==> config.mk <==
export PLATFORM = ihp-sg13g2
export DESIGN_NAME = zbus_cycle_capture_flat
export DESIGN_NICKNAME = d
export VERILOG_FILES = /design/src/rtl/zbus_cycle_capture_pkg.sv /design/src/rtl/zbus_cycle_capture_if.sv /design/src/rtl/zbus_rec_fifo.sv /design/src/rtl/zbus_cycle_capture.sv /design/src/flat_wrapper.sv
export SDC_FILE = /design/constraint.sdc
export NUM_CORES = 1
export LEC_CHECK = 0
export ABC_CLOCK_PERIOD_IN_PS = 1100
export CORE_ASPECT_RATIO = 0.8
export CORE_MARGIN = 24
export CORE_UTILIZATION = 45
export CTS_BUF_LIST = sg13g2_buf_2
export CTS_CLUSTER_DIAMETER = 30
export DETAILED_ROUTE_END_ITERATION = 10
export DONT_BUFFER_PORTS = 1
export GPL_TIMING_DRIVEN = 0
export PLACE_DENSITY_LB_ADDON = 0.3
export REMOVE_ABC_BUFFERS = 1
export SLEW_MARGIN = 30
export SYNTH_ARGS = -nofsm -noshare
export SYNTH_HDL_FRONTEND = slang
export SYNTH_SLANG_ARGS = --single-unit
==> constraint.sdc <==
create_clock -name fclk -period 1.1 [get_ports fclk]
set_input_delay 0.11 -clock fclk [delete_from_list [all_inputs] [get_ports fclk]]
set_output_delay 0.11 -clock fclk [all_outputs]
set_load 0.01 [all_outputs]
==> src/rtl/zbus_cycle_capture_pkg.sv <==
// Shared types for the Z80 bus-cycle capture block: record codes, record
// payload, synchronised bus sample and FSM state encoding.
package zbus_cycle_capture_pkg;

  localparam int unsigned REC_W = 28;

  typedef enum logic [2:0] {
    REC_OPFETCH = 3'd0,
    REC_MEMRD   = 3'd1,
    REC_MEMWR   = 3'd2,
    REC_IORD    = 3'd3,
    REC_IOWR    = 3'd4,
    REC_INTACK  = 3'd5
  } rec_type_e;

  typedef struct packed {
    rec_type_e   typ;
    logic [15:0] addr;
    logic [7:0]  data;
    logic        rom;
  } rec_t;

  // One sample of every asynchronous bus input, carried down the sync line as a unit.
  typedef struct packed {
    logic [15:0] a;
    logic [7:0]  d;
    logic        rom;
    logic        mreq_n;
    logic        iorq_n;
    logic        rd_n;
    logic        wr_n;
    logic        m1_n;
    logic        rfsh_n;
  } bus_smp_t;

  typedef enum logic [1:0] {
    ST_IDLE   = 2'd0,
    ST_ACTIVE = 2'd1,
    ST_COMMIT = 2'd2
  } state_e;

endpackage

==> src/rtl/zbus_cycle_capture_if.sv <==
// Z80 bus strobes/address/data in, captured-record valid/ready stream out.
// slave : the capture block (consumes the Z80 bus, produces records)
// master: the environment (drives the Z80 bus, consumes records)
interface zbus_cycle_capture_if;
  logic [15:0] a;
  logic [7:0]  d;
  logic        mreq_n, iorq_n, rd_n, wr_n, m1_n, rfsh_n;
  logic        romnram;
  logic        rec_valid;
  logic        rec_ready;
  logic [2:0]  rec_type;
  logic [15:0] rec_addr;
  logic [7:0]  rec_data;
  logic        rec_rom;

  modport slave (
    input  a, d, mreq_n, iorq_n, rd_n, wr_n, m1_n, rfsh_n, romnram, rec_ready,
    output rec_valid, rec_type, rec_addr, rec_data, rec_rom
  );

  modport master (
    output a, d, mreq_n, iorq_n, rd_n, wr_n, m1_n, rfsh_n, romnram, rec_ready,
    input  rec_valid, rec_type, rec_addr, rec_data, rec_rom
  );
endinterface

==> src/rtl/zbus_rec_fifo.sv <==
// Synchronous show-ahead record FIFO, depth 2**FIFO_LOG2.
// Ports: clk, rst_n (sync, active-low), push_i/din_i write side,
// pop_i/dout_o read side (dout_o is the head), full_o, empty_o.
// A push while full is accepted only if a pop happens in the same cycle.
module zbus_rec_fifo
  import zbus_cycle_capture_pkg::*;
#(
  parameter int unsigned FIFO_LOG2 = 3
) (
  input  logic clk,
  input  logic rst_n,
  input  logic push_i,
  input  rec_t din_i,
  input  logic pop_i,
  output rec_t dout_o,
  output logic full_o,
  output logic empty_o
);
  localparam int unsigned DEPTH = 2 ** FIFO_LOG2;
  localparam int unsigned PW    = FIFO_LOG2 + 1;

  logic [PW-1:0]    wr_ptr_q, rd_ptr_q;
  logic [REC_W-1:0] mem_q [DEPTH];
  logic             wr_en, rd_en;

  assign empty_o = (wr_ptr_q == rd_ptr_q);
  assign full_o  = (wr_ptr_q[FIFO_LOG2] != rd_ptr_q[FIFO_LOG2]) &&
                   (wr_ptr_q[FIFO_LOG2-1:0] == rd_ptr_q[FIFO_LOG2-1:0]);
  assign wr_en   = push_i && (!full_o || pop_i);
  assign rd_en   = pop_i && !empty_o;
  assign dout_o  = rec_t'(mem_q[rd_ptr_q[FIFO_LOG2-1:0]]);

  // Storage and pointers; storage is cleared so the head reads zero out of reset.
  always_ff @(posedge clk) begin
    if (!rst_n) begin
      wr_ptr_q <= '0;
      rd_ptr_q <= '0;
      for (int i = 0; i < DEPTH; i++) mem_q[i] <= '0;
    end else begin
      if (wr_en) begin
        mem_q[wr_ptr_q[FIFO_LOG2-1:0]] <= din_i;
        wr_ptr_q <= wr_ptr_q + PW'(1);
      end
      if (rd_en) rd_ptr_q <= rd_ptr_q + PW'(1);
    end
  end
endmodule

==> src/rtl/zbus_cycle_capture.sv <==
// Synchronises Z80 bus strobes into fclk, classifies each completed bus
// cycle and queues one {type,addr,data,rom} record per cycle.
// Ports: fclk, rst_n (sync, active-low); bus (slave modport: Z80 inputs,
// record valid/ready stream); overflow (sticky drop flag); drop_cnt
// (saturating count of records dropped on a full FIFO).
module zbus_cycle_capture
  import zbus_cycle_capture_pkg::*;
#(
  parameter int unsigned FIFO_LOG2   = 3,
  parameter int unsigned SYNC_STAGES = 2
) (
  input  logic                  fclk,
  input  logic                  rst_n,
  zbus_cycle_capture_if.slave   bus,
  output logic                  overflow,
  output logic [7:0]            drop_cnt
);
  bus_smp_t  pin_w;
  bus_smp_t  sync_q [SYNC_STAGES];
  bus_smp_t  s;
  state_e    state_q;
  logic      arm_q;
  rec_t      cur_q;
  logic      start_hit;
  rec_type_e start_type;
  logic      cyc_ok;
  logic      push, pop, full, empty, drop;
  rec_t      head;
  logic      overflow_q;
  logic [7:0] drop_cnt_q;

  assign pin_w = '{a: bus.a, d: bus.d, rom: bus.romnram, mreq_n: bus.mreq_n,
                   iorq_n: bus.iorq_n, rd_n: bus.rd_n, wr_n: bus.wr_n,
                   m1_n: bus.m1_n, rfsh_n: bus.rfsh_n};

  // Strobes and data share one delay line so they stay aligned. Left unreset
  // so a cycle in flight across reset stays visible to the arming logic.
  always_ff @(posedge fclk) begin
    sync_q[0] <= pin_w;
    for (int i = 1; i < SYNC_STAGES; i++) sync_q[i] <= sync_q[i-1];
  end

  assign s = sync_q[SYNC_STAGES-1];

  // Start qualifiers in priority order; refresh (!rfsh&!mreq) matches none.
  always_comb begin
    start_hit  = 1'b1;
    start_type = REC_OPFETCH;
    if (!s.m1_n && !s.mreq_n && !s.rd_n)                    start_type = REC_OPFETCH;
    else if (!s.m1_n && !s.iorq_n)                          start_type = REC_INTACK;
    else if (s.m1_n && !s.mreq_n && !s.rd_n && s.rfsh_n)    start_type = REC_MEMRD;
    else if (!s.mreq_n && !s.wr_n && s.rfsh_n)              start_type = REC_MEMWR;
    else if (s.m1_n && !s.iorq_n && !s.rd_n)                start_type = REC_IORD;
    else if (s.m1_n && !s.iorq_n && !s.wr_n)                start_type = REC_IOWR;
    else                                                    start_hit  = 1'b0;
  end

  // The latched cycle stays open while its own strobe and its mreq/iorq are low.
  always_comb begin
    cyc_ok = 1'b0;
    case (cur_q.typ)
      REC_OPFETCH, REC_MEMRD: cyc_ok = !s.rd_n && !s.mreq_n;
      REC_MEMWR:              cyc_ok = !s.wr_n && !s.mreq_n;
      REC_IORD:               cyc_ok = !s.rd_n && !s.iorq_n;
      REC_IOWR:               cyc_ok = !s.wr_n && !s.iorq_n;
      REC_INTACK:             cyc_ok = !s.iorq_n;
      default:                cyc_ok = 1'b0;
    endcase
  end

  // Cycle FSM. arm_q blocks starts until the bus has been idle once after reset.
  always_ff @(posedge fclk) begin
    if (!rst_n) begin
      state_q <= ST_IDLE;
      arm_q   <= 1'b0;
      cur_q   <= '0;
    end else begin
      unique case (state_q)
        ST_IDLE: begin
          if (!arm_q) begin
            if (!start_hit) arm_q <= 1'b1;
          end else if (start_hit) begin
            state_q <= ST_ACTIVE;
            cur_q   <= '{typ: start_type, addr: s.a, data: s.d, rom: s.rom};
          end
        end
        ST_ACTIVE: begin
          if (cyc_ok) begin
            cur_q.addr <= s.a;
            cur_q.data <= s.d;
            cur_q.rom  <= s.rom;
          end else begin
            state_q <= ST_COMMIT;
          end
        end
        ST_COMMIT: state_q <= ST_IDLE;
        default:   state_q <= ST_IDLE;
      endcase
    end
  end

  assign push = (state_q == ST_COMMIT);
  assign pop  = bus.rec_valid && bus.rec_ready;
  assign drop = push && full && !pop;

  zbus_rec_fifo #(.FIFO_LOG2(FIFO_LOG2)) u_fifo (
    .clk     (fclk),
    .rst_n   (rst_n),
    .push_i  (push),
    .din_i   (cur_q),
    .pop_i   (pop),
    .dout_o  (head),
    .full_o  (full),
    .empty_o (empty)
  );

  // Drop accounting: sticky flag and saturating counter.
  always_ff @(posedge fclk) begin
    if (!rst_n) begin
      overflow_q <= 1'b0;
      drop_cnt_q <= '0;
    end else if (drop) begin
      overflow_q <= 1'b1;
      if (drop_cnt_q != 8'hFF) drop_cnt_q <= drop_cnt_q + 8'd1;
    end
  end

  assign bus.rec_valid = !empty;
  assign bus.rec_type  = head.typ;
  assign bus.rec_addr  = head.addr;
  assign bus.rec_data  = head.data;
  assign bus.rec_rom   = head.rom;
  assign overflow      = overflow_q;
  assign drop_cnt      = drop_cnt_q;
endmodule

==> src/flat_wrapper.sv <==
// flat-port wrapper written by rule: the top's interface ports become plain ports
module zbus_cycle_capture_flat import zbus_cycle_capture_pkg::*;
#(
  parameter int unsigned FIFO_LOG2   = 3,
  parameter int unsigned SYNC_STAGES = 2
)
  (fclk, rst_n, overflow, drop_cnt, bus_a, bus_d, bus_mreq_n, bus_iorq_n, bus_rd_n, bus_wr_n, bus_m1_n, bus_rfsh_n, bus_romnram, bus_rec_ready, bus_rec_valid, bus_rec_type, bus_rec_addr, bus_rec_data, bus_rec_rom);
  zbus_cycle_capture_if bus_i ();
  input  logic fclk;
  input  logic rst_n;
  output logic overflow;
  output logic [7:0] drop_cnt;
  input wire logic [$bits(bus_i.a)-1:0] bus_a;
  input wire logic [$bits(bus_i.d)-1:0] bus_d;
  input wire logic [$bits(bus_i.mreq_n)-1:0] bus_mreq_n;
  input wire logic [$bits(bus_i.iorq_n)-1:0] bus_iorq_n;
  input wire logic [$bits(bus_i.rd_n)-1:0] bus_rd_n;
  input wire logic [$bits(bus_i.wr_n)-1:0] bus_wr_n;
  input wire logic [$bits(bus_i.m1_n)-1:0] bus_m1_n;
  input wire logic [$bits(bus_i.rfsh_n)-1:0] bus_rfsh_n;
  input wire logic [$bits(bus_i.romnram)-1:0] bus_romnram;
  input wire logic [$bits(bus_i.rec_ready)-1:0] bus_rec_ready;
  output wire logic [$bits(bus_i.rec_valid)-1:0] bus_rec_valid;
  output wire logic [$bits(bus_i.rec_type)-1:0] bus_rec_type;
  output wire logic [$bits(bus_i.rec_addr)-1:0] bus_rec_addr;
  output wire logic [$bits(bus_i.rec_data)-1:0] bus_rec_data;
  output wire logic [$bits(bus_i.rec_rom)-1:0] bus_rec_rom;
  assign bus_i.a = bus_a;
  assign bus_i.d = bus_d;
  assign bus_i.mreq_n = bus_mreq_n;
  assign bus_i.iorq_n = bus_iorq_n;
  assign bus_i.rd_n = bus_rd_n;
  assign bus_i.wr_n = bus_wr_n;
  assign bus_i.m1_n = bus_m1_n;
  assign bus_i.rfsh_n = bus_rfsh_n;
  assign bus_i.romnram = bus_romnram;
  assign bus_i.rec_ready = bus_rec_ready;
  assign bus_rec_valid = bus_i.rec_valid;
  assign bus_rec_type = bus_i.rec_type;
  assign bus_rec_addr = bus_i.rec_addr;
  assign bus_rec_data = bus_i.rec_data;
  assign bus_rec_rom = bus_i.rec_rom;
  zbus_cycle_capture #(.FIFO_LOG2(FIFO_LOG2), .SYNC_STAGES(SYNC_STAGES)) u_core (.fclk(fclk), .rst_n(rst_n), .bus(bus_i), .overflow(overflow), .drop_cnt(drop_cnt));
endmodule
==> ihp-sg13g2_excerpts/config.mk <==
# Some lines of ihp-sg13g2/config.mk
# A value set with ?= is a default, which the design's own settings replace.
export DONT_USE_CELLS += \
sg13g2_lgcp_1 \
sg13g2_sighold \
sg13g2_slgcp_1 \
sg13g2_dfrbp_2
export IO_PLACER_V ?= Metal2
export IO_PLACER_H ?= Metal3
export MIN_ROUTING_LAYER    ?= Metal2
export MAX_ROUTING_LAYER    ?= Metal5
==> ihp-sg13g2_excerpts/tech.lef <==
# Some lines of ihp-sg13g2/lef/sg13g2_tech.lef
LAYER Metal2
  TYPE ROUTING ;
  DIRECTION VERTICAL ;
  PITCH 0.48 ;
  WIDTH 0.20 ;
END Metal2
LAYER Metal3
  TYPE ROUTING ;
  DIRECTION HORIZONTAL ;
  PITCH 0.42 ;
  WIDTH 0.20 ;
END Metal3
LAYER Metal4
  TYPE ROUTING ;
  DIRECTION VERTICAL ;
  PITCH 0.48 ;
  WIDTH 0.20 ;
END Metal4
LAYER Metal5
  TYPE ROUTING ;
  DIRECTION HORIZONTAL ;
  PITCH 0.42 ;
  WIDTH 0.20 ;
END Metal5
# Some lines of ihp-sg13g2/lef/sg13g2_stdcell.lef
SITE CoreSite
  CLASS CORE ;
  SIZE 0.48 BY 3.78 ;
END CoreSite
==> ihp-sg13g2_excerpts/setRC.tcl <==
# Some lines of ihp-sg13g2/setRC.tcl
# Resistance in kohm and capacitance in pF, per um of wire. Final timing uses extracted values instead.
set_layer_rc -layer Metal2 -resistance 2.53519E-03 -capacitance 1.69121E-04
set_layer_rc -layer Metal3 -resistance 1.54329E-03 -capacitance 1.82832E-04
set_layer_rc -layer Metal4 -resistance 6.31424E-04 -capacitance 1.66454E-04
set_layer_rc -layer Metal5 -resistance 6.84051E-04 -capacitance 8.57431E-05
set_wire_rc -signal -resistance 2.07259E-03 -capacitance 1.73072E-04
set_wire_rc -clock -resistance 2.48603E-03 -capacitance 1.44812E-04
==> ihp-sg13g2_excerpts/cells.lib <==
/* An excerpt, not the whole library; the values are those that the flow read. Cells: for some kinds
   of gate, the type with the most instances after synthesis of the first run. Some cells of the
   worst setup path after layout of the first run are included. Delay tables are given for some arcs
   of that path, cut to the rows and columns near its slews and loads. Of an arc's conditions, only
   those that set its delay on the path are kept. Further tables are examples, with their first few
   index points only. Other cells, attributes and tables are omitted. */
/* ihp-sg13g2/lib/sg13g2_stdcell_typ_1p20V_25C.lib */
library (sg13g2_stdcell_typ_1p20V_25C) {
  delay_model : table_lookup;
  capacitive_load_unit (1,pf);
  leakage_power_unit : "1pW";
  time_unit : "1ns";
  voltage_unit : "1V";
  nom_temperature : 25;
  nom_voltage : 1.2;
  operating_conditions (sg13g2_stdcell_typ_1p20V_25C) {
    process : 1;
    temperature : 25;
    voltage : 1.2;
  }
  lu_table_template (TIMING_DELAY_7x7ds1) {
    variable_1 : input_net_transition;
    variable_2 : total_output_net_capacitance;
  }
  power_lut_template (passive_POWER_7x1ds1) {
    variable_1 : input_transition_time;
  }
  cell (sg13g2_buf_8) {
    area : 23.5872;
    pin (X) {
      direction : "output";
      function : "A";
      max_capacitance : 2.4;
      timing () {
        related_pin : "A";
        timing_sense : positive_unate;
        timing_type : combinational;
        cell_rise (TIMING_DELAY_7x7ds1) {
          index_1 ("0.0186, 0.0966, 0.174");
          index_2 ("0.001, 0.1872");
          values ( \
            "0.0558704, 0.128711", \
            "0.0936785, 0.167695", \
            "0.118276, 0.194256" \
          );
        }
      }
    }
    pin (A) {
      direction : "input";
      capacitance : 0.00856578;
      rise_capacitance : 0.00870885;
      fall_capacitance : 0.00842272;
    }
  }
  cell (sg13g2_dfrbpq_1) {
    area : 48.9888;
    cell_leakage_power : 510.516;
    pin (Q) {
      direction : "output";
      function : "IQ";
      max_capacitance : 0.3;
    }
    pin (CLK) {
      direction : "input";
      capacitance : 0.00276968;
      rise_capacitance : 0.00296935;
      fall_capacitance : 0.00253673;
      internal_power () {
        rise_power (passive_POWER_7x1ds1) {
          index_1 ("0.0186, 0.0966");
          values ( \
            "0.0110468, 0.0106605" \
          );
        }
      }
    }
    pin (D) {
      direction : "input";
      capacitance : 0.00141962;
      rise_capacitance : 0.00140953;
      fall_capacitance : 0.00142972;
    }
    pin (RESET_B) {
      direction : "input";
      capacitance : 0.00508666;
      rise_capacitance : 0.00509659;
      fall_capacitance : 0.00507838;
    }
    ff (IQ,IQN) {
      clear : "RESET_B'";
      clocked_on : "CLK";
      next_state : "D";
    }
  }
  cell (sg13g2_dfrbpq_2) {
    area : 50.8032;
    pin (Q) {
      direction : "output";
      function : "IQ";
      max_capacitance : 0.6;
      timing () {
        related_pin : "CLK";
        timing_sense : non_unate;
        timing_type : rising_edge;
        cell_rise (TIMING_DELAY_7x7ds1) {
          index_1 ("0.0186, 0.0966, 0.174");
          index_2 ("0.001, 0.0468, 0.078");
          values ( \
            "0.167479, 0.239245, 0.282804", \
            "0.205028, 0.276785, 0.320311", \
            "0.230715, 0.302456, 0.345941" \
          );
        }
      }
    }
    pin (CLK) {
      direction : "input";
      capacitance : 0.00277906;
      rise_capacitance : 0.00297907;
      fall_capacitance : 0.00254571;
    }
    pin (D) {
      direction : "input";
      capacitance : 0.00142328;
      rise_capacitance : 0.00141333;
      fall_capacitance : 0.00143324;
    }
    pin (RESET_B) {
      direction : "input";
      capacitance : 0.00513072;
      rise_capacitance : 0.00514108;
      fall_capacitance : 0.00512209;
    }
    ff (IQ,IQN) {
      clear : "RESET_B'";
      clocked_on : "CLK";
      next_state : "D";
    }
  }
  cell (sg13g2_mux2_2) {
    area : 19.9584;
    pin (X) {
      direction : "output";
      function : "(!S*A0)+(S*A1)";
      max_capacitance : 0.6;
      timing () {
        related_pin : "A1";
        timing_sense : positive_unate;
        timing_type : combinational;
        cell_fall (TIMING_DELAY_7x7ds1) {
          index_1 ("0.0186, 0.0966");
          index_2 ("0.001, 0.0468");
          values ( \
            "0.117097, 0.20561", \
            "0.1503, 0.239162" \
          );
        }
      }
    }
    pin (A0) {
      direction : "input";
      capacitance : 0.00277208;
      rise_capacitance : 0.00281155;
      fall_capacitance : 0.0027326;
    }
    pin (A1) {
      direction : "input";
      capacitance : 0.00287527;
      rise_capacitance : 0.00291488;
      fall_capacitance : 0.00283566;
    }
    pin (S) {
      direction : "input";
      capacitance : 0.00504218;
      rise_capacitance : 0.0050886;
      fall_capacitance : 0.00499575;
    }
  }
  cell (sg13g2_mux4_1) {
    area : 38.1024;
    pin (X) {
      direction : "output";
      function : "(A0*(!S0*!S1))+(A1*(S0*!S1))+(A2*(!S0*S1))+(A3*(S0*S1))";
      max_capacitance : 0.3;
      timing () {
        related_pin : "S0";
        timing_sense : negative_unate;
        timing_type : combinational;
        when : "(A2 * !A3 * S1)";
        cell_fall (TIMING_DELAY_7x7ds1) {
          index_1 ("0.0186, 0.0966");
          index_2 ("0.001, 0.0234, 0.039");
          values ( \
            "0.194835, 0.275779, 0.316005", \
            "0.234428, 0.315231, 0.355565" \
          );
        }
      }
    }
    pin (A0) {
      direction : "input";
      capacitance : 0.0027824;
      rise_capacitance : 0.00282588;
      fall_capacitance : 0.00273892;
    }
    pin (A1) {
      direction : "input";
      capacitance : 0.00275974;
      rise_capacitance : 0.00280055;
      fall_capacitance : 0.00271894;
    }
    pin (A2) {
      direction : "input";
      capacitance : 0.00278105;
      rise_capacitance : 0.0028228;
      fall_capacitance : 0.0027393;
    }
    pin (A3) {
      direction : "input";
      capacitance : 0.00284281;
      rise_capacitance : 0.00288339;
      fall_capacitance : 0.00280222;
    }
    pin (S0) {
      direction : "input";
      capacitance : 0.00824878;
      rise_capacitance : 0.00983066;
      fall_capacitance : 0.0066669;
    }
    pin (S1) {
      direction : "input";
      capacitance : 0.00501805;
      rise_capacitance : 0.0050733;
      fall_capacitance : 0.0049628;
    }
  }
  cell (sg13g2_nand2_1) {
    area : 7.2576;
    cell_leakage_power : 81.2456;
    pin (Y) {
      direction : "output";
      function : "!(A*B)";
      max_capacitance : 0.3;
    }
    pin (A) {
      direction : "input";
      capacitance : 0.00288593;
      rise_capacitance : 0.00292764;
      fall_capacitance : 0.00284422;
    }
    pin (B) {
      direction : "input";
      capacitance : 0.00297812;
      rise_capacitance : 0.00309603;
      fall_capacitance : 0.0028602;
    }
  }
  cell (sg13g2_o21ai_1) {
    area : 9.072;
    cell_leakage_power : 126.64;
    pin (Y) {
      direction : "output";
      function : "!((A1+A2)*B1)";
      max_capacitance : 0.3;
    }
    pin (A1) {
      direction : "input";
      capacitance : 0.00337155;
      rise_capacitance : 0.00346418;
      fall_capacitance : 0.00327892;
    }
    pin (A2) {
      direction : "input";
      capacitance : 0.0033406;
      rise_capacitance : 0.00352754;
      fall_capacitance : 0.00315366;
    }
    pin (B1) {
      direction : "input";
      capacitance : 0.00320963;
      rise_capacitance : 0.00329962;
      fall_capacitance : 0.00311964;
    }
  }
}
# The excerpt's cells in the synthesized netlist of the first run
[synth_cell_usage] cell_type="nand2_1" n=398 total_area_um2=2888.5
[synth_cell_usage] cell_type="dfrbpq_1" n=337 total_area_um2=16509.2
[synth_cell_usage] cell_type="o21ai_1" n=255 total_area_um2=2313.4
[synth_cell_usage] cell_type="mux4_1" n=56 total_area_um2=2133.7
[synth_cell_usage] cell_type="buf_8" n=39 total_area_um2=919.9
[synth_cell_usage] cell_type="types not in the excerpt (30)" n=353 total_area_um2=3955.4
[synth_cell_usage] cell_type="all cells" n=1438 total_area_um2=28720.1

# Worst setup path after layout of the first run, arc by arc
# Extracted parasitics: loads include the wires, and delays are computed at the effective capacitance, not at the whole load.
[layout_path_start] kind="reg-to-output" launch_clock_arrival_ns=0.5450
[layout_arcs] cell_type="dfrbpq_2" pins="CLK -> Q" edges="rise -> rise" wire_delay_in_ns=0.0000 in_slew_ns=0.0695 fanout=2 load_pF=0.0237 cell_delay_ns=0.2275 out_arrival_ns=0.7725
[layout_arcs] cell_type="buf_8" pins="A -> X" edges="rise -> rise" wire_delay_in_ns=0.0002 in_slew_ns=0.0599 fanout=4 load_pF=0.0893 cell_delay_ns=0.1088 out_arrival_ns=0.8815
[layout_arcs] cell_type="buf_8" pins="A -> X" edges="rise -> rise" wire_delay_in_ns=0.0026 in_slew_ns=0.0574 fanout=5 load_pF=0.0787 cell_delay_ns=0.1046 out_arrival_ns=0.9887
[layout_arcs] cell_type="mux4_1" pins="S0 -> X" edges="rise -> fall" wire_delay_in_ns=0.0007 in_slew_ns=0.0517 fanout=1 load_pF=0.0132 cell_delay_ns=0.2556 out_arrival_ns=1.2451
[layout_arcs] cell_type="mux2_2" pins="A1 -> X" edges="fall -> fall" wire_delay_in_ns=0.0003 in_slew_ns=0.0694 fanout=1 load_pF=0.0263 cell_delay_ns=0.1868 out_arrival_ns=1.4322
[layout_path_end] arrival_time_ns=1.4336 required_ns=0.9900 slack_ns=-0.4436

==> results of run 1 <==
==> how the worst min path moves through the flow <==
stage / cells after the start / endpoint / startpoint / slack, ns
detailed placement: 0 / u_core.sync_q[0][26] / bus_a[11] / 0.14
global route: 3 / u_core.cur_q[21] / rst_n / 0.02
finish: 3 / u_core.cur_q[21] / rst_n / -0.11
CTS: 3 / u_core.cur_q[21] / rst_n / 0.003
floorplan: 0 / u_core.sync_q[0][0] / bus_rfsh_n / 0.14
global placement: 0 / u_core.sync_q[0][3] / bus_rd_n / 0.14
==> cell usage after synthesis, drive strengths merged <==
master | instances | area, sq um
xnor2 | 15 | 218
nor2b | 7 | 67.1
buf | 153 | 2200
nand2b | 4 | 36.3
nor3 | 1 | 9.07
dfrbpq | 337 | 16500
nor2 | 26 | 196
inv | 8 | 43.5
or4 | 1 | 14.5
nand3 | 59 | 535
nor4 | 7 | 87.1
mux2 | 29 | 526
xor2 | 3 | 43.5
and2 | 6 | 54.4
nand3b | 4 | 50.8
or2 | 3 | 27.2
and3 | 1 | 12.7
tiehi | 1 | 7.26
mux4 | 56 | 2130
nand4 | 11 | 120
a21oi | 22 | 232
a21o | 29 | 372
o21ai | 255 | 2310
nand2 | 398 | 2890
a221oi | 1 | 14.5
a22oi | 1 | 10.8
==> kinds of logic after synthesis <==
logic type             count (synthesis)
flip-flops                           337
AND/OR/NAND/NOR                      528
buffers and inverters                161
other                                  1
AO/OA/AOI/OAI                        308
XOR/XNOR                              18
multiplexers                          85
==> stage by stage <==
step / std cells / cell area (sq um) / worst slack (ns)
floorplan: 1621 / 29000 / -1.36
global placement: 1621 / 29000 / -2.90
detailed placement: 1752 / 29900 / -1.44
CTS: 2206 / 39800 / -0.429
global route: 2244 / 40300 / -0.589
finish: 2244 / 40300 / -0.444
==> flip-flops by register name (all words and copies together) (netlist names), named ones only <==
register                flops
u_core.arm_q                1
u_core.cur_q               28
u_core.drop_cnt             8
u_core.overflow             1
u_core.state_q              2
u_core.sync_q              62
u_core.u_fifo.mem_q       224
u_core.u_fifo.rd_ptr_q      4
u_core.u_fifo.wr_ptr_q      4
==> worst reg2reg max path, stage by stage (launching register included) <==
cell      delay [ns]
dfrbpq_2        0.22
xnor2_1         0.13
and3_2          0.14
buf_8           0.09
buf_8           0.08
buf_8           0.07
buf_8           0.07
a21oi_2         0.12
buf_8           0.13
buf_16          0.08
buf_16          0.08
nand2_2         0.07
o21ai_1         0.08
==> metal layers <==
layer   vias up  wire [um]
Metal1     6416          -
Metal2     6271      39000
Metal3      509      28200
Metal4       12       3940
Metal5        -         73
==> where the power goes <==
| part | switching [mW] | internal (mW) |
|---|---|---|
| Combinational | 0.628 | 0.586 |
| Sequential | 0.128 | 16.6 |
| Clock | 3.73 | 2.37 |
==> repair_timing <==
item                                   in CTS  in global routing
gates resized for setup                   599                 71
endpoints found under the hold margin     161                  0
pin swaps                                 137                 55
setup buffers                             108                 28
setup endpoints to repair                 303                303
hold buffers                              181                  0
==> cell type report <==
class / instances / area [sq um] / area share [%]
timing repair buffer: 441 / 9260 / 23.0
multi-input combinational: 939 / 10500 / 26.0
clock buffer: 113 / 1030 / 2.54
inverter: 8 / 45.4 / 0.112
sequential: 337 / 16500 / 41.0
tie: 337 / 2450 / 6.07
clock inverter: 69 / 535 / 1.33
==> results.toml, run 1 <==
[run_status]
outcome = "finished, violations left"
violations = "negative hold slack, max-fanout violations, negative setup slack"

[place]
gp_congestion = 0.457
port_buffers = 0
dp_hpwl_mm = 36.8

[floorplanning]
rows = 59
dieWidth_um = 330
initial_core_util_pct = 45.6
n_tap_cell = 0
core_area_sq_mm = 0.0629
dieArea_sq_mm = 0.0905
die_h_um = 274
ios = 72

[timing]
fmax_ghz = 0.648
period_needed_ns = 1.54
hold_violations = 4
drv_fanout = 1
slew_violations = 0
slew-limit-headroom_pct = 84.5
rsz0062_at_grt = "true"
setup_violations = 302
worst_slack_ns = -0.444
setup_tns_ns = -80.29
finalClockSkew_ns = 0.0532
whs_ns = -0.108
period_share_pct = 140
worst_pin_slew_ns = 0.388

[layout]
final_common_cell = "tiehi"
n_antenna_cell = 0
fillers = 2763
final_util_pct = 64.1
layout.nets = 2209
final_cell_mix = "337 x tiehi, 321 x dfrbpq_1, 303 x nand2_1"
drive_above_1_share_pct = 23.1
syn_to_final_growth_pct = 40.4

[routing]
wirelength_mm = 71.2
num_vias = 13200
dr.pass1.iters = 5
drt_iter0_drc = 1046
drcViolationCount = 0
post_drt_via_cell_ratio = 5.89
wl_per_cell_um = 31.7
ant_nets = 0

[setup_path]
crit_path_end = "bus_rec_addr[12]"
end_kind = "output port"
arrival_ns = 1.43
r2r-end = "u_core.u_fifo.mem_q[0][26]"
critPathMaxStageDelay_ns = 0.26
cp_top_family = "multiplexers"
rrSetupSlack_ns = -0.39
cp_max_fo = 5
crit_chain = "buf_8 -> buf_8 -> mux4_1 -> mux2_2"
critical_path_class = "flip-flop to output port"
cpMostUsedCell = "buf_8"
r2r-start = "u_core.u_fifo.wr_ptr_q[1]"
crit_path_start_kind = "flip-flop"
r2r_cells = 12
cp.required_ns = 0.99
crit_cells = 4
crit_buf_inv = 2
cp_slowest_cell = "mux4_1"

[pwr]
vdd_ir_drop_max_mv = 13.7
p_leak_nw = 1800
cellPowerDensity_mw_per_mm2 = 596
power_mw = 24.0

[global_routing]
globalRoutemetal3Util_pct = 14.1
gr-usage-metal4_pct = 0.473
antenna_found_initial = 1
grtUsageTotal_pct = 9.74
metal2_usage_pct = 25.5
busiest_layer = "Metal2"
overflow = 0
grt_max_degree = 125
grt_pass1_wl_mm = 102
grt_pass1_vias = 13100

[run]
maxCapViolCount = 0

[yosys]
synth_compound_area_share_pct = 10.2
syn_area_sq_mm = 0.0287
syn-instance-count = 1438
avgSynthCellArea_sq_um = 20.0
synth-xor-area-share_pct = 0.910
synthMuxAreaShare_pct = 9.26
yosys.cell_types.count = 35
ys_seq_elements = 337
ys_warn_count = 1
synth_seq_area_share_pct = 57.5
synth_comb_area_leader = "simple AND/OR/NAND/NOR gates"
synth_simple_gate_area_share_pct = 14.3

[cts]
numCtsBuffers = 111
clk_latency_ns = 0.55
clk_path_buf_depth = 3
cts_root_buf = "buf_2"
cts_tree = "done"
cts_sinks = 337
path_clk_slew_ns = 0.08
cts.htree.levels = 4

[worst_hold_path]
hp-class = "input port to flip-flop"
Power figures use the tool's default switching activity.
==> run 2, diff against run 1 <==
--- a/config.mk
+++ b/config.mk
@@ -8,7 +8,7 @@
 export ABC_CLOCK_PERIOD_IN_PS = 1100
 export CORE_ASPECT_RATIO = 0.8
 export CORE_MARGIN = 24
-export CORE_UTILIZATION = 45
+export CORE_UTILIZATION = 55
 export CTS_BUF_LIST = sg13g2_buf_2
 export CTS_CLUSTER_DIAMETER = 30
 export DETAILED_ROUTE_END_ITERATION = 10
==> constraint.sdc (replaced) <==
create_clock -name fclk -period 1.1 [get_ports fclk]
set_input_delay 0.11 -clock fclk [delete_from_list [all_inputs] [get_ports fclk]]
set_output_delay 0.11 -clock fclk [all_outputs]
set_load 0.05 [all_outputs]
==> run 2 against run 1 <==
Net effect: the run still ends with negative hold slack, max-fanout violations, negative setup slack unresolved; combinational power fell by 17%; via count fell by 1.7%; register-to-register slack got worse by 0.03 ns; setup slack got worse by 0.076 ns; sequential power barely moved; fmax fell by 4.7%; count of clock-buffer cells in the layout did not move; largest cell class unchanged; largest power group unchanged; highest routed layer unchanged.
==> results.toml, run 2 (same netlist as run 1, synthesis figures left out) <==
[run_status]
outcome = "finished, violations left"
violations = "negative hold slack, max-fanout violations, negative setup slack"

[layout]
layout.nets = 2183
top_register = "u_core.u_fifo.mem_q"
final_cell_area_sq_mm = 0.0384
largest_reg_flops = 224
final_cells = 2216
n_antenna_cell = 0
final_cell_mix = "366 x nand2_1, 337 x tiehi, 313 x dfrbpq_1"
top_regs = "u_core.u_fifo.mem_q (224), u_core.sync_q (62), u_core.cur_q (28)"
final_common_cell = "nand2_1"
fillers = 1878
drive_above_1_share_pct = 18.5
syn_to_final_growth_pct = 33.8

[timing]
period_needed_ns = 1.62
drv_fanout = 4
setup_violations = 298
slew_violations = 0
period_share_pct = 147
slew-limit-headroom_pct = 73.4
whs_ns = -0.0647
hold_violations = 37
worst_pin_slew_ns = 0.668
fmax_ghz = 0.617
rsz0062_at_grt = "true"
finalClockSkew_ns = 0.0534
worst_slack_ns = -0.520

[place]
gp_congestion = 0.479
dp_hpwl_mm = 36.8
place_inst = 1750
port_buffers = 0
dpl_cell_area_sq_mm = 0.0299

[setup_path]
critical_path_class = "flip-flop to output port"
cp.required_ns = 0.99
end_kind = "output port"
cp_top_family = "multiplexers"
critPathMaxStageDelay_ns = 0.23
rrSetupSlack_ns = -0.42
crit_chain = "buf_8 -> buf_2 -> buf_16 -> mux4_1 -> mux2_2"
r2r-start = "u_core.u_fifo.rd_ptr_q[2]"
cp_slowest_cell = "mux4_1"
arrival_ns = 1.51
crit_path_start_kind = "flip-flop"
cp_max_fo = 5
crit_buf_inv = 3

[floorplanning]
dieWidth_um = 303
rows = 53
ios = 72
n_tap_cell = 0
initial_core_util_pct = 56.1
die_h_um = 252
core_area_sq_mm = 0.0512
dieArea_sq_mm = 0.0766

[global_routing]
grt_pass1_wl_mm = 91.8
overflow = 0
grt_pass1_vias = 12800
grt_max_degree = 284
antenna_found_initial = 1
grtUsageTotal_pct = 10.0

[worst_hold_path]
hp-start = "rst_n"
hp-class = "input port to flip-flop"

[cts]
clk_path_buf_depth = 3
cts_root_buf = "buf_2"
cts_sinks = 337
path_clk_slew_ns = 0.07
cts.htree.levels = 4
cts_tree = "done"
numCtsBuffers = 99
clk_latency_ns = 0.54

[routing]
num_vias = 13000
wirelength_mm = 64.6
post_drt_via_cell_ratio = 5.86
dr.pass1.iters = 6
ant_nets = 0
wl_per_cell_um = 29.2
drcViolationCount = 0
drt_iter0_drc = 1237

[pwr]
p_leak_nw = 1150
vdd_ir_drop_max_mv = 9.67
cellPowerDensity_mw_per_mm2 = 612

[run]
maxCapViolCount = 0
run 2: cell types whose count changed in the layout (fill, tap and decap cells not counted), sizes merged:
cell / previous run / this run
dlygate4sd3: 180 / 242
dlygate4sd2: 1 / 0
buf: 373 / 298
inv: 77 / 63
run 2: per-layer routing:
metal	up-vias	track usage (%)	routed length [um]
Metal4	2	0.463	3740
Metal5	-	0	5
Metal3	522	14.7	25500
Metal2	6108	26.1	35400
Metal1	6354	-	-
run 2: area by class of cell:
type / instances / area (sq um) / area share (%)
timing repair buffer: 427 / 7720 / 20.1
sequential: 337 / 16600 / 43.1
multi-input combinational: 939 / 10200 / 26.6
tie: 337 / 2450 / 6.36
clock buffer: 113 / 1030 / 2.67
inverter: 8 / 43.5 / 0.113
clock inverter: 55 / 432 / 1.12
run 2: path summary, 6_finish.rpt:
| check | end | cells past startpoint |
|---|---|---|
| min reg2reg | u_core.sync_q[0][55] | 0 |
| min | u_core.u_fifo.mem_q[3][14] | 2 |
| max reg2reg | u_core.u_fifo.mem_q[3][24] | 8 |
| max | bus_rec_data[7] | 5 |
run 2: report_power, final:
| part | internal [mW] | switching [mW] |
|---|---|---|
| Combinational | 0.494 | 0.510 |
| Clock | 2.30 | 3.52 |
| Sequential | 16.6 | 0.120 |
| Total | 19.4 | 4.15 |
run 2: what timing repair did:
action / CTS / global route
gates resized for setup: 316 / 131
setup endpoints to repair: 303 / 308
pin swaps: 10 / 18
hold endpoints to repair: 276 / 26
setup buffers: 31 / 39
hold buffers: 239 / 3
run 2: through the flow:
stage	power [mW]	setup TNS [ns]	hold slack [ns]	setup WS (ns)	util, %
2_1_floorplan	17.4	-163.47	0.142	-1.47	-
3_3_place_gp	17.5	-380.23	0.142	-2.70	56.6
3_5_place_dp	17.5	-190.46	0.142	-1.17	58.4
4_1_cts	23.2	-66.17	-0.119	-0.536	72.7
5_1_grt	24.2	-97.94	0.0374	-0.647	75.1
6_report	23.5	-82.27	-0.0647	-0.520	75.1
==> run 3, diff against run 2 <==
--- a/config.mk
+++ b/config.mk
@@ -6,13 +6,13 @@
 export NUM_CORES = 1
 export LEC_CHECK = 0
 export ABC_CLOCK_PERIOD_IN_PS = 1100
+export BUFFER_PORTS_ARGS = -buffer_cell sg13g2_buf_2
 export CORE_ASPECT_RATIO = 0.8
 export CORE_MARGIN = 24
 export CORE_UTILIZATION = 55
 export CTS_BUF_LIST = sg13g2_buf_2
-export CTS_CLUSTER_DIAMETER = 30
+export CTS_CLUSTER_DIAMETER = 120
 export DETAILED_ROUTE_END_ITERATION = 10
-export DONT_BUFFER_PORTS = 1
 export GPL_TIMING_DRIVEN = 0
 export PLACE_DENSITY_LB_ADDON = 0.3
 export REMOVE_ABC_BUFFERS = 1
==> run 3 against run 2 <==
Net effect: the run ends with negative setup slack unresolved; clock power fell by 37%; power down 9.5%; critical endpoint is now u_core.u_fifo.mem_q[7][0]; clock skew down 0.024 ns; cell area shrank 8.1%; via count shrank 8.7%; non-clock buffer count down 81; worst hold slack improved by 0.14 ns; largest power group unchanged.
==> results.toml, run 3 (same netlist as run 1, synthesis figures left out) <==
[timing]
period_share_pct = 146
rsz0062_at_grt = "true"
drv_fanout = 0
worst_slack_ns = -0.506
slew-limit-headroom_pct = 91.5
finalClockSkew_ns = 0.0293
worst_pin_slew_ns = 0.214
setup_violations = 295
period_needed_ns = 1.61
whs_ns = 0.0778
fmax_ghz = 0.623
setup_tns_ns = -76.08
hold_violations = 0
slew_violations = 0

[setup_path]
r2r-end = "u_core.u_fifo.mem_q[7][0]"
crit_path_end = "u_core.u_fifo.mem_q[7][0]"
cp.required_ns = 1.46
arrival_ns = 1.97
r2r-start = "u_core.u_fifo.wr_ptr_q[2]"
crit_path_start_kind = "flip-flop"
cp_max_fo = 8
startpoint = "u_core.u_fifo.wr_ptr_q[2]"
rrSetupSlack_ns = -0.51
critical_path_class = "flip-flop to flip-flop"
end_kind = "flip-flop"
r2r_cells = 9

[floorplanning]
dieWidth_um = 303
rows = 53
ios = 72
n_tap_cell = 0
initial_core_util_pct = 56.1
dieArea_sq_mm = 0.0766
die_h_um = 252
core_area_sq_mm = 0.0512

[routing]
num_vias = 11900
wl_per_cell_um = 28.1
wirelength_mm = 57.0
drt-metal2-wl_mm = 31.4
ant_nets = 0
post_drt_via_cell_ratio = 5.85
drcViolationCount = 0
metal3_wirelength_mm = 22.8
highest-signal-layer = "Metal4"
wl_metal4_mm = 2.84
drt_iter0_drc = 784
dr.pass1.iters = 5

[layout]
largest_reg_flops = 224
syn_to_final_growth_pct = 23.0
final_common_cell = "nand2_1"
top_regs = "u_core.u_fifo.mem_q (224), u_core.sync_q (62), u_core.cur_q (28)"
fillers = 2227
final_util_pct = 69.1
final_cells = 2026
final_cell_mix = "360 x nand2_1, 337 x tiehi, 320 x dfrbpq_1"
top_register = "u_core.u_fifo.mem_q"
final_cell_area_sq_mm = 0.0353
n_antenna_cell = 0
layout.nets = 2055
drive_above_1_share_pct = 18.1

[cts]
cts_root_buf = "buf_2"
cts_sinks = 337
clk_path_buf_depth = 3
clk_latency_ns = 0.48
cts.htree.levels = 3
numCtsBuffers = 52
cts_tree = "done"
path_clk_slew_ns = 0.09

[pwr]
power_mw = 21.3
cellPowerDensity_mw_per_mm2 = 603
vdd_ir_drop_max_mv = 10.1
p_leak_nw = 1250

[global_routing]
grtUsageTotal_pct = 9.13
grt_pass1_vias = 11700
grt_pass1_wl_mm = 83.5
grt_max_degree = 9
antenna_found_initial = 1
overflow = 0

[worst_hold_path]
hp-class = "input port to flip-flop"

[place]
gp_congestion = 0.476
dp_hpwl_mm = 39.4
place_inst = 1869
place_ws_ns = -1.25
dpl_cell_area_sq_mm = 0.0309
port_buffers = 71

[run_status]
violations = "negative setup slack"
outcome = "finished, violations left"

[run]
maxCapViolCount = 0
## run 3: what timing repair did
item,in CTS,in global routing
setup buffers,39,37
setup endpoints to repair,303,308
hold buffers,32,0
endpoints found under the hold margin,38,0
gates resized for setup,319,138
pin swaps,14,16
## run 3: where the power goes
| part | switching, mW | internal [mW] |
|---|---|---|
| logic | 0.581 | 0.442 |
| clock network | 2.62 | 1.05 |
| registers | 0.117 | 16.5 |
| total | 3.32 | 18.0 |
## run 3: cell type report
class | count | area (sq um) | share of cell area (%)
clock buffer | 57 | 517 | 1.46
clock inverter | 2 | 23.6 | 0.0668
inverter | 8 | 43.5 | 0.123
multi-input combinational | 939 | 10200 | 28.9
sequential | 337 | 16500 | 46.8
tie | 337 | 2450 | 6.92
timing repair buffer | 346 | 5550 | 15.7
## run 3: metal layers
layer | vias up | track usage (%)
Metal1 | 6041 | -
Metal2 | 5420 | 23.8
Metal4 | 0 | 0.209
Metal3 | 390 | 13.6
Metal5 | - | 0
## run 3: critical path, stage by stage (launching register included)
cell and delay [ns]:
dfrbpq_2 0.25, xnor2_1 0.11, and3_1 0.17, buf_2 0.15, a21o_2 0.17, buf_2 0.15, buf_4 0.16, buf_2 0.15
nand3_1 0.12, o21ai_1 0.06
## run 3: worst min path at each step
| stage | from | to | depth (start not counted) |
|---|---|---|---|
| global route | bus_wr_n | u_core.sync_q[0][2] | 2 |
| finish | bus_a[8] | u_core.sync_q[0][23] | 2 |
| detailed placement | u_core.sync_q[0][4] | u_core.sync_q[0][35] | 0 |
| global placement | u_core.sync_q[0][15] | u_core.sync_q[0][46] | 0 |
| CTS | bus_iorq_n | u_core.sync_q[0][4] | 2 |
| floorplan | bus_rfsh_n | u_core.sync_q[0][0] | 0 |
